<file path="config.mk">
export PLATFORM = asap7
export DESIGN_NAME = pipe_ctrl_unit
export DESIGN_NICKNAME = d
export VERILOG_FILES = /design/src/rtl/pipe_pkg.sv /design/src/rtl/pipe_ctrl_unit_int_sequencer.sv /design/src/rtl/pipe_ctrl_unit.sv
export SDC_FILE = /design/constraint.sdc
export NUM_CORES = 1
export LEC_CHECK = 0
export BUFFER_PORTS_ARGS = -buffer_cell BUFx2_ASAP7_75t_R
export CELL_PAD_IN_SITES_DETAIL_PLACEMENT = 1
export CELL_PAD_IN_SITES_GLOBAL_PLACEMENT = 1
export CORE_UTILIZATION = 41
export CORNER = WC
export DETAILED_ROUTE_END_ITERATION = 10
export HOLD_SLACK_MARGIN = 5.0
export PLACE_DENSITY = 0.95
export RECOVER_POWER = 25
export SLEW_MARGIN = 20
export SYNTH_ARGS = -nofsm -noshare
export SYNTH_HDL_FRONTEND = slang
export SYNTH_SLANG_ARGS = --single-unit
</file>
<file path="constraint.sdc">
# times in ps, capacitances in fF
create_clock -name clk -period 1160 [get_ports clk]
set_input_delay 232 -clock clk [delete_from_list [all_inputs] [get_ports clk]]
set_output_delay 232 -clock clk [all_outputs]
set_load 1 [all_outputs]
</file>
<file path="src/rtl/pipe_pkg.sv">
// Shared types and constants for the pipeline controller.
// State encoding, forwarding selects and push-word selects.
package pipe_pkg;

    typedef enum logic [2:0] {
        S_IDLE,
        S_DRAIN,
        S_PUSH_HI,
        S_PUSH_LO,
        S_PUSH_CCR,
        S_VECTOR
    } seq_state_e;

    localparam logic [1:0] FWD_REG = 2'd0;
    localparam logic [1:0] FWD_MEM = 2'd1;
    localparam logic [1:0] FWD_WB  = 2'd2;

    typedef enum logic [1:0] {
        PW_NONE,
        PW_PC_HI,
        PW_PC_LO,
        PW_CCR
    } push_sel_e;

endpackage

</file>
<file path="src/rtl/pipe_ctrl_unit_int_sequencer.sv">
// Interrupt sequencer: drains the pipe, pushes PC/CCR, redirects.
// Owns the edge detector, pending flag and saved context.
module int_sequencer
    import pipe_pkg::*;
#(
    parameter int DATA_W       = 16,
    parameter int ADDR_W       = 32,
    parameter int CCR_W        = 3,
    parameter int DRAIN_CYCLES = 3
) (
    input  logic              clk,
    input  logic              RESET_n,
    input  logic              int_req_i,
    input  logic [ADDR_W-1:0] dec_pc_i,
    input  logic              br_taken_i,
    input  logic [ADDR_W-1:0] br_target_i,
    input  logic [CCR_W-1:0]  ccr_i,
    output logic              seq_hold_o,
    output logic              seq_bubble_o,
    output logic              seq_flush_fd_o,
    output logic              int_push_o,
    output logic [DATA_W-1:0] push_data_o,
    output logic              int_load_pc_o,
    output logic              int_ack_o,
    output logic              int_active_o
);

    localparam int CNT_W = $clog2(DRAIN_CYCLES + 1);
    localparam logic [CNT_W-1:0] CNT_LOAD = CNT_W'(DRAIN_CYCLES - 1);

    seq_state_e        state_q, state_d;
    logic [CNT_W-1:0]  cnt_q, cnt_d;
    logic              pend_q, pend_d;
    logic              int_req_q;
    logic [ADDR_W-1:0] pc_q, pc_d;
    logic [CCR_W-1:0]  ccr_q, ccr_d;
    push_sel_e         push_sel;
    logic              int_edge;

    assign int_edge     = int_req_i & ~int_req_q;
    assign int_active_o = (state_q != S_IDLE);

    // State, counter, edge history and saved context registers.
    always_ff @(posedge clk or negedge RESET_n) begin
        if (!RESET_n) begin
            state_q   <= S_IDLE;
            cnt_q     <= '0;
            pend_q    <= 1'b0;
            int_req_q <= 1'b0;
            pc_q      <= '0;
            ccr_q     <= '0;
        end else begin
            state_q   <= state_d;
            cnt_q     <= cnt_d;
            pend_q    <= pend_d;
            int_req_q <= int_req_i;
            pc_q      <= pc_d;
            ccr_q     <= ccr_d;
        end
    end

    // Next-state and sequencer control outputs.
    always_comb begin
        state_d        = state_q;
        cnt_d          = cnt_q;
        pend_d         = pend_q;
        pc_d           = pc_q;
        ccr_d          = ccr_q;
        seq_hold_o     = 1'b0;
        seq_bubble_o   = 1'b0;
        seq_flush_fd_o = 1'b0;
        int_push_o     = 1'b0;
        int_load_pc_o  = 1'b0;
        int_ack_o      = 1'b0;
        push_sel       = PW_NONE;
        if (int_edge && state_q != S_IDLE) pend_d = 1'b1;
        unique case (state_q)
            S_IDLE: begin
                if (int_edge || pend_q) begin
                    state_d        = S_DRAIN;
                    cnt_d          = CNT_LOAD;
                    pend_d         = 1'b0;
                    pc_d           = br_taken_i ? br_target_i : dec_pc_i;
                    seq_flush_fd_o = 1'b1;
                end
            end
            S_DRAIN: begin
                seq_hold_o   = 1'b1;
                seq_bubble_o = 1'b1;
                if (br_taken_i) pc_d = br_target_i;
                if (cnt_q == '0) begin
                    ccr_d   = ccr_i;
                    state_d = S_PUSH_HI;
                end else begin
                    cnt_d = cnt_q - 1'b1;
                end
            end
            S_PUSH_HI: begin
                seq_hold_o   = 1'b1;
                seq_bubble_o = 1'b1;
                int_push_o   = 1'b1;
                push_sel     = PW_PC_HI;
                state_d      = S_PUSH_LO;
            end
            S_PUSH_LO: begin
                seq_hold_o   = 1'b1;
                seq_bubble_o = 1'b1;
                int_push_o   = 1'b1;
                push_sel     = PW_PC_LO;
                state_d      = S_PUSH_CCR;
            end
            S_PUSH_CCR: begin
                seq_hold_o   = 1'b1;
                seq_bubble_o = 1'b1;
                int_push_o   = 1'b1;
                push_sel     = PW_CCR;
                state_d      = S_VECTOR;
            end
            S_VECTOR: begin
                // Fetch of the stale PC is discarded as the vector loads.
                seq_bubble_o   = 1'b1;
                seq_flush_fd_o = 1'b1;
                int_load_pc_o  = 1'b1;
                int_ack_o      = 1'b1;
                state_d        = S_IDLE;
            end
            default: state_d = S_IDLE;
        endcase
    end

    // Push-word mux over the saved context.
    always_comb begin
        push_data_o = '0;
        unique case (push_sel)
            PW_PC_HI: push_data_o = DATA_W'(pc_q[ADDR_W-1:DATA_W]);
            PW_PC_LO: push_data_o = pc_q[DATA_W-1:0];
            PW_CCR:   push_data_o = DATA_W'(ccr_q);
            default:  push_data_o = '0;
        endcase
    end

endmodule

</file>
<file path="src/rtl/pipe_ctrl_unit.sv">
// Central pipeline controller: forwarding, load-use stall,
// branch flush and interrupt sequencing.
module pipe_ctrl_unit
    import pipe_pkg::*;
#(
    parameter int                DATA_W       = 16,
    parameter int                ADDR_W       = 32,
    parameter int                REG_AW       = 3,
    parameter int                CCR_W        = 3,
    parameter int                DRAIN_CYCLES = 3,
    parameter logic [ADDR_W-1:0] INT_VEC_ADDR = '0
) (
    input  logic              clk,
    input  logic              RESET_n,
    input  logic              int_req,
    input  logic [REG_AW-1:0] dec_rs,
    input  logic [REG_AW-1:0] dec_rd,
    input  logic              dec_uses_rs,
    input  logic              dec_uses_rd,
    input  logic [ADDR_W-1:0] dec_pc,
    input  logic [REG_AW-1:0] ex_rs,
    input  logic [REG_AW-1:0] ex_rd,
    input  logic              ex_mem_read,
    input  logic              ex_branch_taken,
    input  logic [ADDR_W-1:0] ex_branch_target,
    input  logic [REG_AW-1:0] mem_rd,
    input  logic              mem_reg_write,
    input  logic [REG_AW-1:0] wb_rd,
    input  logic              wb_reg_write,
    input  logic [CCR_W-1:0]  ccr_in,
    output logic [1:0]        fwd_src_sel,
    output logic [1:0]        fwd_dst_sel,
    output logic              pc_hold,
    output logic              fd_enable,
    output logic              cu_bubble,
    output logic              flush_fd,
    output logic              flush_de,
    output logic              int_push,
    output logic [DATA_W-1:0] push_data,
    output logic              int_load_pc,
    output logic [ADDR_W-1:0] pc_vector,
    output logic              int_active,
    output logic              int_ack
);

    logic seq_hold, seq_bubble, seq_flush_fd;
    logic load_use, stall;

    int_sequencer #(
        .DATA_W       (DATA_W),
        .ADDR_W       (ADDR_W),
        .CCR_W        (CCR_W),
        .DRAIN_CYCLES (DRAIN_CYCLES)
    ) u_seq (
        .clk            (clk),
        .RESET_n        (RESET_n),
        .int_req_i      (int_req),
        .dec_pc_i       (dec_pc),
        .br_taken_i     (ex_branch_taken),
        .br_target_i    (ex_branch_target),
        .ccr_i          (ccr_in),
        .seq_hold_o     (seq_hold),
        .seq_bubble_o   (seq_bubble),
        .seq_flush_fd_o (seq_flush_fd),
        .int_push_o     (int_push),
        .push_data_o    (push_data),
        .int_load_pc_o  (int_load_pc),
        .int_ack_o      (int_ack),
        .int_active_o   (int_active)
    );

    function automatic logic [1:0] fwd_sel(input logic [REG_AW-1:0] idx);
        if (mem_reg_write && mem_rd == idx) return FWD_MEM;
        if (wb_reg_write && wb_rd == idx)   return FWD_WB;
        return FWD_REG;
    endfunction

    assign pc_vector = INT_VEC_ADDR;

    // Operand forwarding; memory stage wins over writeback.
    always_comb begin
        fwd_src_sel = fwd_sel(ex_rs);
        fwd_dst_sel = fwd_sel(ex_rd);
    end

    // Load-use stall, branch flush and sequencer override merge.
    always_comb begin
        load_use = ex_mem_read && !int_active &&
                   ((dec_uses_rs && dec_rs == ex_rd) ||
                    (dec_uses_rd && dec_rd == ex_rd));
        stall     = load_use && !ex_branch_taken;
        pc_hold   = seq_hold | stall;
        fd_enable = ~(seq_hold | stall);
        cu_bubble = seq_bubble | stall;
        flush_fd  = ex_branch_taken | seq_flush_fd;
        flush_de  = ex_branch_taken;
    end

endmodule

</file>
==> summary.txt, run 1 <==
Setup path
  – Worst path required time: 928 ps
  – CP cell instances: BUFx3 > NAND3x2 > AO21x2 > INVx1 > OR3x1 > BUFx2
  – Reg2Reg Depth: 5
  – Worst Setup SP: u_seq.state_q[0]$_DFFE_PN0P_
  – R2r setup slk: 494 ps
  – CP Capture Type: primary output
  – CP Class: reg2out
  – WP data arrival: 641 ps
  – Critical path destination: flush_fd
  – Reg2reg end: u_seq.pc_q[23]$_DFFE_PN0P_
  – Delay of the slowest critical-path stage: about 180 ps
  – Worst path slowest cell: DFFASRHQNx1
  – Critical R2R Launch: u_seq.state_q[0]$_DFFE_PN0P_
  – Critical Path Source Type: flop
  – Worst-path fanout max: 35

Global route
  – Total global-route track usage: under 10%
  – Vias in the first global route: 3752
  – Global-route wire length before repair: 1.87 mm
  – Grt total ovfl: 0
  – Largest net degree at the start of global routing: 37

Synthesis
  – Yosys cell types: 32
  – Syn. warnings: 1
  – Synth Cell Area: between 40 and 50 um2
  – Ys flop type: DFFASRHQNx1
  – Ys async rst share: 100%
  – Synth Instances: between 300 and 400
  – Syn Area/Cell: about 0.14 um2
  – #FFs+latches synth: 42
  – Sequential share of the synthesized area: 34.7%

CTS
  – Num CTS Buffers: 5
  – H-tree depth: 2
  – Clk Latency, worst-skew pair: approximately 83 ps
  – Clk pin slew, worst setup/hold paths: 59 ps
  – Post-CTS sizing: 0
  – Hold-fix buffer count after cts: 0
  – Root buffer cell: BUFx2
  – Clock buffer depth: 2
  – Clock sink total: 42
  – CTS tree: done
  – Post CTS Setup Buffer Count: 0

Detailed routing
  – Antenna-violating nets left: 0
  – Routed vias/inst: roughly 6.9
  – DR iter-0 viols: between 150 and 200
  – Post-Route WL: 1.24 mm
  – Via Count: 3841
  – Residual DRC count: 0
  – WL/cell: between 2 and 2.5 um
  – DRT Pass-1 Iters: 4

Pwr
  – Max IR drop VDD: 0.00176 V
  – LEAKAGE: between 0.5 and 0.6 uW
  – PD cells: 3940 nW/um2

Layout
  – Finished Cell Area: about 56 um2
  – Area occupied by multi-input gates: 22.6 um2
  – Area occupied by registers: about 16 um2
  – Most common cell after layout, fill and taps aside: BUFx2
  – Antenna fix cells: 0
  – Non-Filler Instances: 558
  – Synthesis-to-layout area growth: 22.0%
  – Nets: 575
  – # fillers: slightly below 800
  – Share of cells above drive strength 1: 49.4%
  – Commonest non-fill, non-tap cells in the layout: BUFx2 (132), DFFASRHQNx1 (42), TIEHIx1 (42), INVx1 (40), OA21x2 (37)
  – Finished Core Util: slightly above 50%

Place
  – DP HPWL: 981 um
  – GPL Wtd Cong: 0.593
  – Placed cell area: about 55 um2
  – Placed Cells: roughly 550
  – IO buf count: ~120

Timing
  – Final Hold Vio Count: 0
  – Slew @ Worst Pin: 236 ps
  – RSZ-0062 raised after global routing: false
  – Fin Clk Skew: between 9 and 10 ps
  – Fin crit period: around 870 ps
  – Period utilization: approximately 75%
  – Worst Hold Slack: roughly 90 ps
  – Max_slew headroom: a little over a quarter
  – Setup TNS Final: 0 ps
  – Fmax: roughly 1100 MHz
  – Final slew viol count: 0
  – Final setup violation count: 0

Die
  – Die Area: roughly 160 um2
  – Die height: between 10 and 15 um
  – Starting Density: between 40% and 50%
  – Core area: 108 um2
  – IO Count: approximately 160
  – Row cnt: 38
  – Die Width: around 13 um

Outcome
  – Status: completed

Job
  – Max-Cap Viols: 0

Hold path
  – Hold crit path type: reg2reg
[Yosys cell counts (all sizes together) (3+ instances only)]
| library cell | number | share of area (%) |
|---|---|---|
| OA21 | 37 | 8.2 |
| OA211 | 33 | 8.4 |
| OAI21 | 3 | 0.76 |
| AND4 | 6 | 1.3 |
| AO221 | 32 | 10 |
| BUF | 66 | 12 |
| OR3 | 6 | 1.2 |
| NAND2 | 9 | 2.0 |
| XOR2 | 6 | 2.1 |
| DFFASRHQN | 42 | 35 |
| AO21 | 9 | 1.7 |
| INV | 41 | 3.9 |
| OR4 | 4 | 0.89 |
| AND2 | 5 | 0.95 |
| OAI22 | 16 | 5.1 |
| XNOR2 | 12 | 4.2 |
[report_power, final]
group	switching [uW]	total, uW	leakage, uW	internal, uW
logic	59.2	127	0.431	67.3
registers	17.6	77.6	0.108	59.9
clock network	11.6	16.2	0.00860	4.59
total	88.4	221	0.548	132
[final cells by class]
cell class | instances | share of cell area, %
Clock inverter | 3 | 0.442
Timing Repair Buffer | 130 | 17.1
Sequential cell | 42 | 28.4
Inverter | 41 | 3.23
Clock buffer | 5 | 0.651
Multi-Input combinational cell | 187 | 40.4
Tap cell | 76 | 3.96
Tie cell | 74 | 5.78
[registers in the layout, indices dropped and copies added (netlist names)]
| signal | count |
|---|---|
| u_seq.ccr_q | 3 |
| u_seq.cnt_q | 2 |
| u_seq.int_req_q | 1 |
| u_seq.pc_q | 32 |
| u_seq.pend_q | 1 |
| u_seq.state_q | 3 |
[metrics by stage]
step	setup WS, ps	total power, uW
6_report	287	221
5_1_grt	258	229
4_1_cts	288	221
3_5_place_dp	392	205
3_3_place_gp	400	202
2_1_floorplan	530	187
[metal layers]
layer  GRT usage [%]  wire length, um  up-vias
M1                 -                -     1394
M2              17.9              388     2013
M3              19.2              613      331
M4              3.40              149      101
M5              3.89               88        2
M6                 0                0        0
M7                 0                0        -
[critical path, delay by kind of cell (launching register included)]
family          cells  cell delay (ps)
flops               1              178
compound gates      1              109
buf+inv             3              157
simple gates        2              106
[worst min-delay path by stage]
stage,start,endpoint,cells past startpoint
after global routing,u_seq.cnt_q[1]$_DFFE_PN0P_,u_seq.cnt_q[1]$_DFFE_PN0P_,1
final,u_seq.cnt_q[1]$_DFFE_PN0P_,u_seq.cnt_q[1]$_DFFE_PN0P_,1
after floorplan,u_seq.cnt_q[1]$_DFFE_PN0P_,u_seq.cnt_q[1]$_DFFE_PN0P_,1
after CTS,u_seq.cnt_q[1]$_DFFE_PN0P_,u_seq.cnt_q[1]$_DFFE_PN0P_,1
after global placement,u_seq.cnt_q[1]$_DFFE_PN0P_,u_seq.cnt_q[1]$_DFFE_PN0P_,1
after detailed placement,u_seq.cnt_q[1]$_DFFE_PN0P_,u_seq.cnt_q[1]$_DFFE_PN0P_,1
[cell families (layout without fill, tap and decap cells)]
family | after synthesis | in the layout | share of synthesized area [%]
flip-flops | 42 | 42 | 34.7
buffers and inverters | 107 | 179 | 15.8
XOR/XNOR | 18 | 18 | 6.29
AO/OA/AOI/OAI | 132 | 132 | 34.9
AND/OR/NAND/NOR | 37 | 37 | 8.16
other | 2 | 74 | 0.191
Power figures use the tool's default switching activity.
==> inputs of run 2 (changes only) <==
ABC_AREA = 1   (was default)
CORE_UTILIZATION = 34   (was 41)
PLACE_DENSITY = 0.9   (was 0.95)
clock period = 750 ps   (was 1160 ps; I/O delays follow)
==> summary.txt, run 2 <==
Hold path
  – Hold path depth: 1 (unchanged)
  – Hold_sp: int_req (was u_seq.cnt_q[1]$_DFFE_PN0P_)
  – Hold path endpoint: u_seq.int_req_q$_DFF_PN0_ (was u_seq.cnt_q[1]$_DFFE_PN0P_)
  – Hold crit path type: in2reg (was reg2reg)

Global route
  – Largest net degree at the start of global routing: 65 (was 37)
  – Global-route wire length before repair: 1.88 mm (was 1.87 mm)
  – Vias in the first global route: 3978 (was 3752)
  – Grt total ovfl: 0 (unchanged)
  – Total global-route track usage: 7.31% (was 9.09%)

Layout
  – Largest Register: u_seq.pc_q (unchanged)
  – Commonest non-fill, non-tap cells in the layout: BUFx2 (124), INVx1 (85), OAI21x1 (71), NOR2x1 (43) (was BUFx2 (132), DFFASRHQNx1 (42), TIEHIx1 (42), INVx1 (40), OA21x2 (37))
  – Most common cell after layout, fill and taps aside: BUFx2 (unchanged)
  – Top Registers: u_seq.pc_q x32, u_seq.ccr_q x3, u_seq.state_q x3 (unchanged)
  – Share of cells above drive strength 1: 29.8% (was 49.4%)
  – Antenna fix cells: 0 (unchanged)
  – Finished Core Util: 43.0% (was 51.8%)
  – Synthesis-to-layout area growth: 24.1% (was 22.0%)
  – # fillers: 1018 (was 788)
  – Max reg flops: 32 (unchanged)
  – Nets: 660 (was 575)

Detailed routing
  – DRT Pass-1 Iters: 3 (was 4)
  – Via Count: 3887 (was 3841)
  – Post-Route WL: 1.17 mm (was 1.24 mm)
  – DR iter-0 viols: 56 (was 158)
  – Residual DRC count: 0 (unchanged)
  – WL/cell: 1.79 um (was 2.22 um)
  – Antenna-violating nets left: 0 (unchanged)
  – Routed vias/inst: 5.93 (was 6.88)

CTS
  – Clk Latency, worst-skew pair: 82 ps (was 83 ps)
  – Root buffer cell: BUFx4 (was BUFx2)
  – Clk pin slew, worst setup/hold paths: 40 ps (was 59 ps)
  – Post CTS Setup Buffer Count: 0 (unchanged)
  – CTS tree: done (unchanged)
  – Hold-fix buffer count after cts: 0 (unchanged)
  – Post-CTS sizing: 0 (unchanged)
  – Clock buffer depth: 2 (unchanged)
  – H-tree depth: 2 (unchanged)
  – Num CTS Buffers: 5 (unchanged)
  – Clock sink total: 42 (unchanged)

Die
  – Core area: 142 um2 (was 108 um2)
  – Starting Density: 34.7% (was 42.5%)
  – IO Count: 155 (unchanged)
  – Die height: 14.0 um (was 12.6 um)
  – Die Area: 197 um2 (was 158 um2)
  – Die Width: 14.0 um (was 12.6 um)
  – Row cnt: 44 (was 38)

Setup path
  – CP Class: reg2out (unchanged)
  – Critical R2R Launch: u_seq.state_q[2]$_DFFE_PN0P_ (was u_seq.state_q[0]$_DFFE_PN0P_)
  – Critical Path Source Type: flop (unchanged)
  – CP Capture Type: primary output (unchanged)
  – R2r setup slk: 227 ps (was 494 ps)
  – Worst-path fanout max: 18 (was 35)
  – Reg2reg end: u_seq.pc_q[10]$_DFFE_PN0P_ (was u_seq.pc_q[23]$_DFFE_PN0P_)
  – Reg2Reg Depth: 6 (was 5)
  – Worst path required time: 600 ps (was 928 ps)
  – WP data arrival: 539 ps (was 641 ps)

Job
  – Max-Cap Viols: 0 (unchanged)

Timing
  – Final Hold Vio Count: 0 (unchanged)
  – Max_slew headroom: 30.5% (was 26.3%)
  – Worst Hold Slack: 64.4 ps (was 90.4 ps)
  – Fmax: 1450 MHz
  – Period utilization: 91.9%
  – Fin crit period: 689 ps
  – Setup TNS Final: 0 ps (unchanged)
  – RSZ-0062 raised after global routing: false (unchanged)
  – Fin Clk Skew: 5.30 ps (was 9.66 ps)
  – Final slew viol count: 0 (unchanged)
  – Slew @ Worst Pin: 222 ps (was 236 ps)
  – Final setup violation count: 0 (unchanged)

Pwr
  – Total power: 347 uW (was 221 uW)
  – PD cells: 5670 nW/um2 (was 3940 nW/um2)
  – Max IR drop VDD: 0.00165 V (was 0.00176 V)
  – LEAKAGE: 0.567 uW (was 0.548 uW)

Synthesis
  – Syn Area/Cell: 0.119 um2 (was 0.136 um2)
  – Top post-synthesis cells by area: DFFASRHQNx1 (32%), OAI21x1 (17%), AOI21x1 (8.5%) (was DFFASRHQNx1 (35%), AO221x1 (10%), OA211x2 (8.4%))
  – Ys async rst share: 100% (unchanged)
  – Yosys cell types: 26 (was 32)
  – Synth Instances: 414 (was 338)
  – #FFs+latches synth: 42 (unchanged)
  – Synth top area share: 32.3% (was 34.7%)
  – Synth Cell Area: 49.4 um2 (was 45.9 um2)
  – Syn. warnings: 1 (unchanged)
  – Top-count cell post-synth: INVx1 (was BUFx2)
  – Ys flop type: DFFASRHQNx1 (unchanged)
  – Synth top cells by count: INVx1 (85), OAI21x1 (71), BUFx2 (46) (was BUFx2 (50), DFFASRHQNx1 (42), INVx1 (40))
  – Sequential share of the synthesized area: 32.3% (was 34.7%)
  – Yosys top cell by area: DFFASRHQNx1 (unchanged)

Place
  – GPL Wtd Cong: 0.565 (was 0.593)
  – DP HPWL: 978 um (was 981 um)
  – IO buf count: 122 (unchanged)

Outcome
  – Status: completed (unchanged)
## run 2: cell count changes after synthesis, moves of 6 or more
cell and delta:
NOR2x1 +41, AO22x1 +13, NAND2x1 +6, INVx1 +45
AOI21x1 +35, OA211x2 -33, OA21x2 -33, XNOR2x2 -6
OAI22x1 -16, OAI21x1 +68, AO221x1 -32
## run 2: worst max-delay path by stage
stage,depth (start not counted),from,to
floorplan,7,u_seq.state_q[1]$_DFFE_PN0P_,pc_hold
global placement,7,u_seq.state_q[1]$_DFFE_PN0P_,pc_hold
detailed placement,7,u_seq.state_q[1]$_DFFE_PN0P_,pc_hold
CTS,7,u_seq.state_q[1]$_DFFE_PN0P_,pc_hold
global route,7,u_seq.state_q[1]$_DFFE_PN0P_,pc_hold
finish,7,u_seq.state_q[1]$_DFFE_PN0P_,pc_hold
## run 2: cell families after synthesis
kind of cell	synth area share [%]
buffers and inverters	16.6
AO/OA/AOI/OAI	31.1
XOR/XNOR	5.20
other	0.177
AND/OR/NAND/NOR	14.7
flip-flops	32.3
## run 2: routing by layer
layer	vias up	track usage, %	share of wire, %	routed length (um)
M1	1491	-	-	-
M6	0	0	0	0
M5	0	2.39	5.4	63
M4	66	3.60	13	149
M7	-	0	0	0
M2	2072	15.3	35	408
M3	258	14.5	47	550
## run 2: area by class of cell
class                   count  area [um2]  share of cell area, %
clock buffers               6       0.714                   1.17
clock inverters             2       0.190                  0.309
inverters                  86        3.78                   6.16
multi-input cells         228        25.2                   41.1
flip-flops and latches     42        15.9                   26.0
well taps                  88        2.57                   4.19
tie cells                  74        3.24                   5.28
repair buffers            129        9.68                   15.8
## run 2: per-stage QoR
stage,instances,setup WS [ps],cell area (um2)
6_report,655,60.9,61.3
5_1_grt,655,33.3,61.3
4_1_cts,653,54.7,60.9
3_5_place_dp,645,153,60.0
3_3_place_gp,645,167,60.0
2_1_floorplan,486,271,52.5
## run 2: worst max-delay path: stages, from the launching register on
cell,delay (ps)
DFFASRHQNx1,127
INVx1,47
AND3x1,115
NOR2x1,56
NAND2x1,42
INVx1,24
OAI21x1,13
BUFx2,30
## run 2: where the power goes
group          switching, uW  internal [uW]
sequential              10.9           82.9
clock                   18.4           15.1
combinational            136           83.5
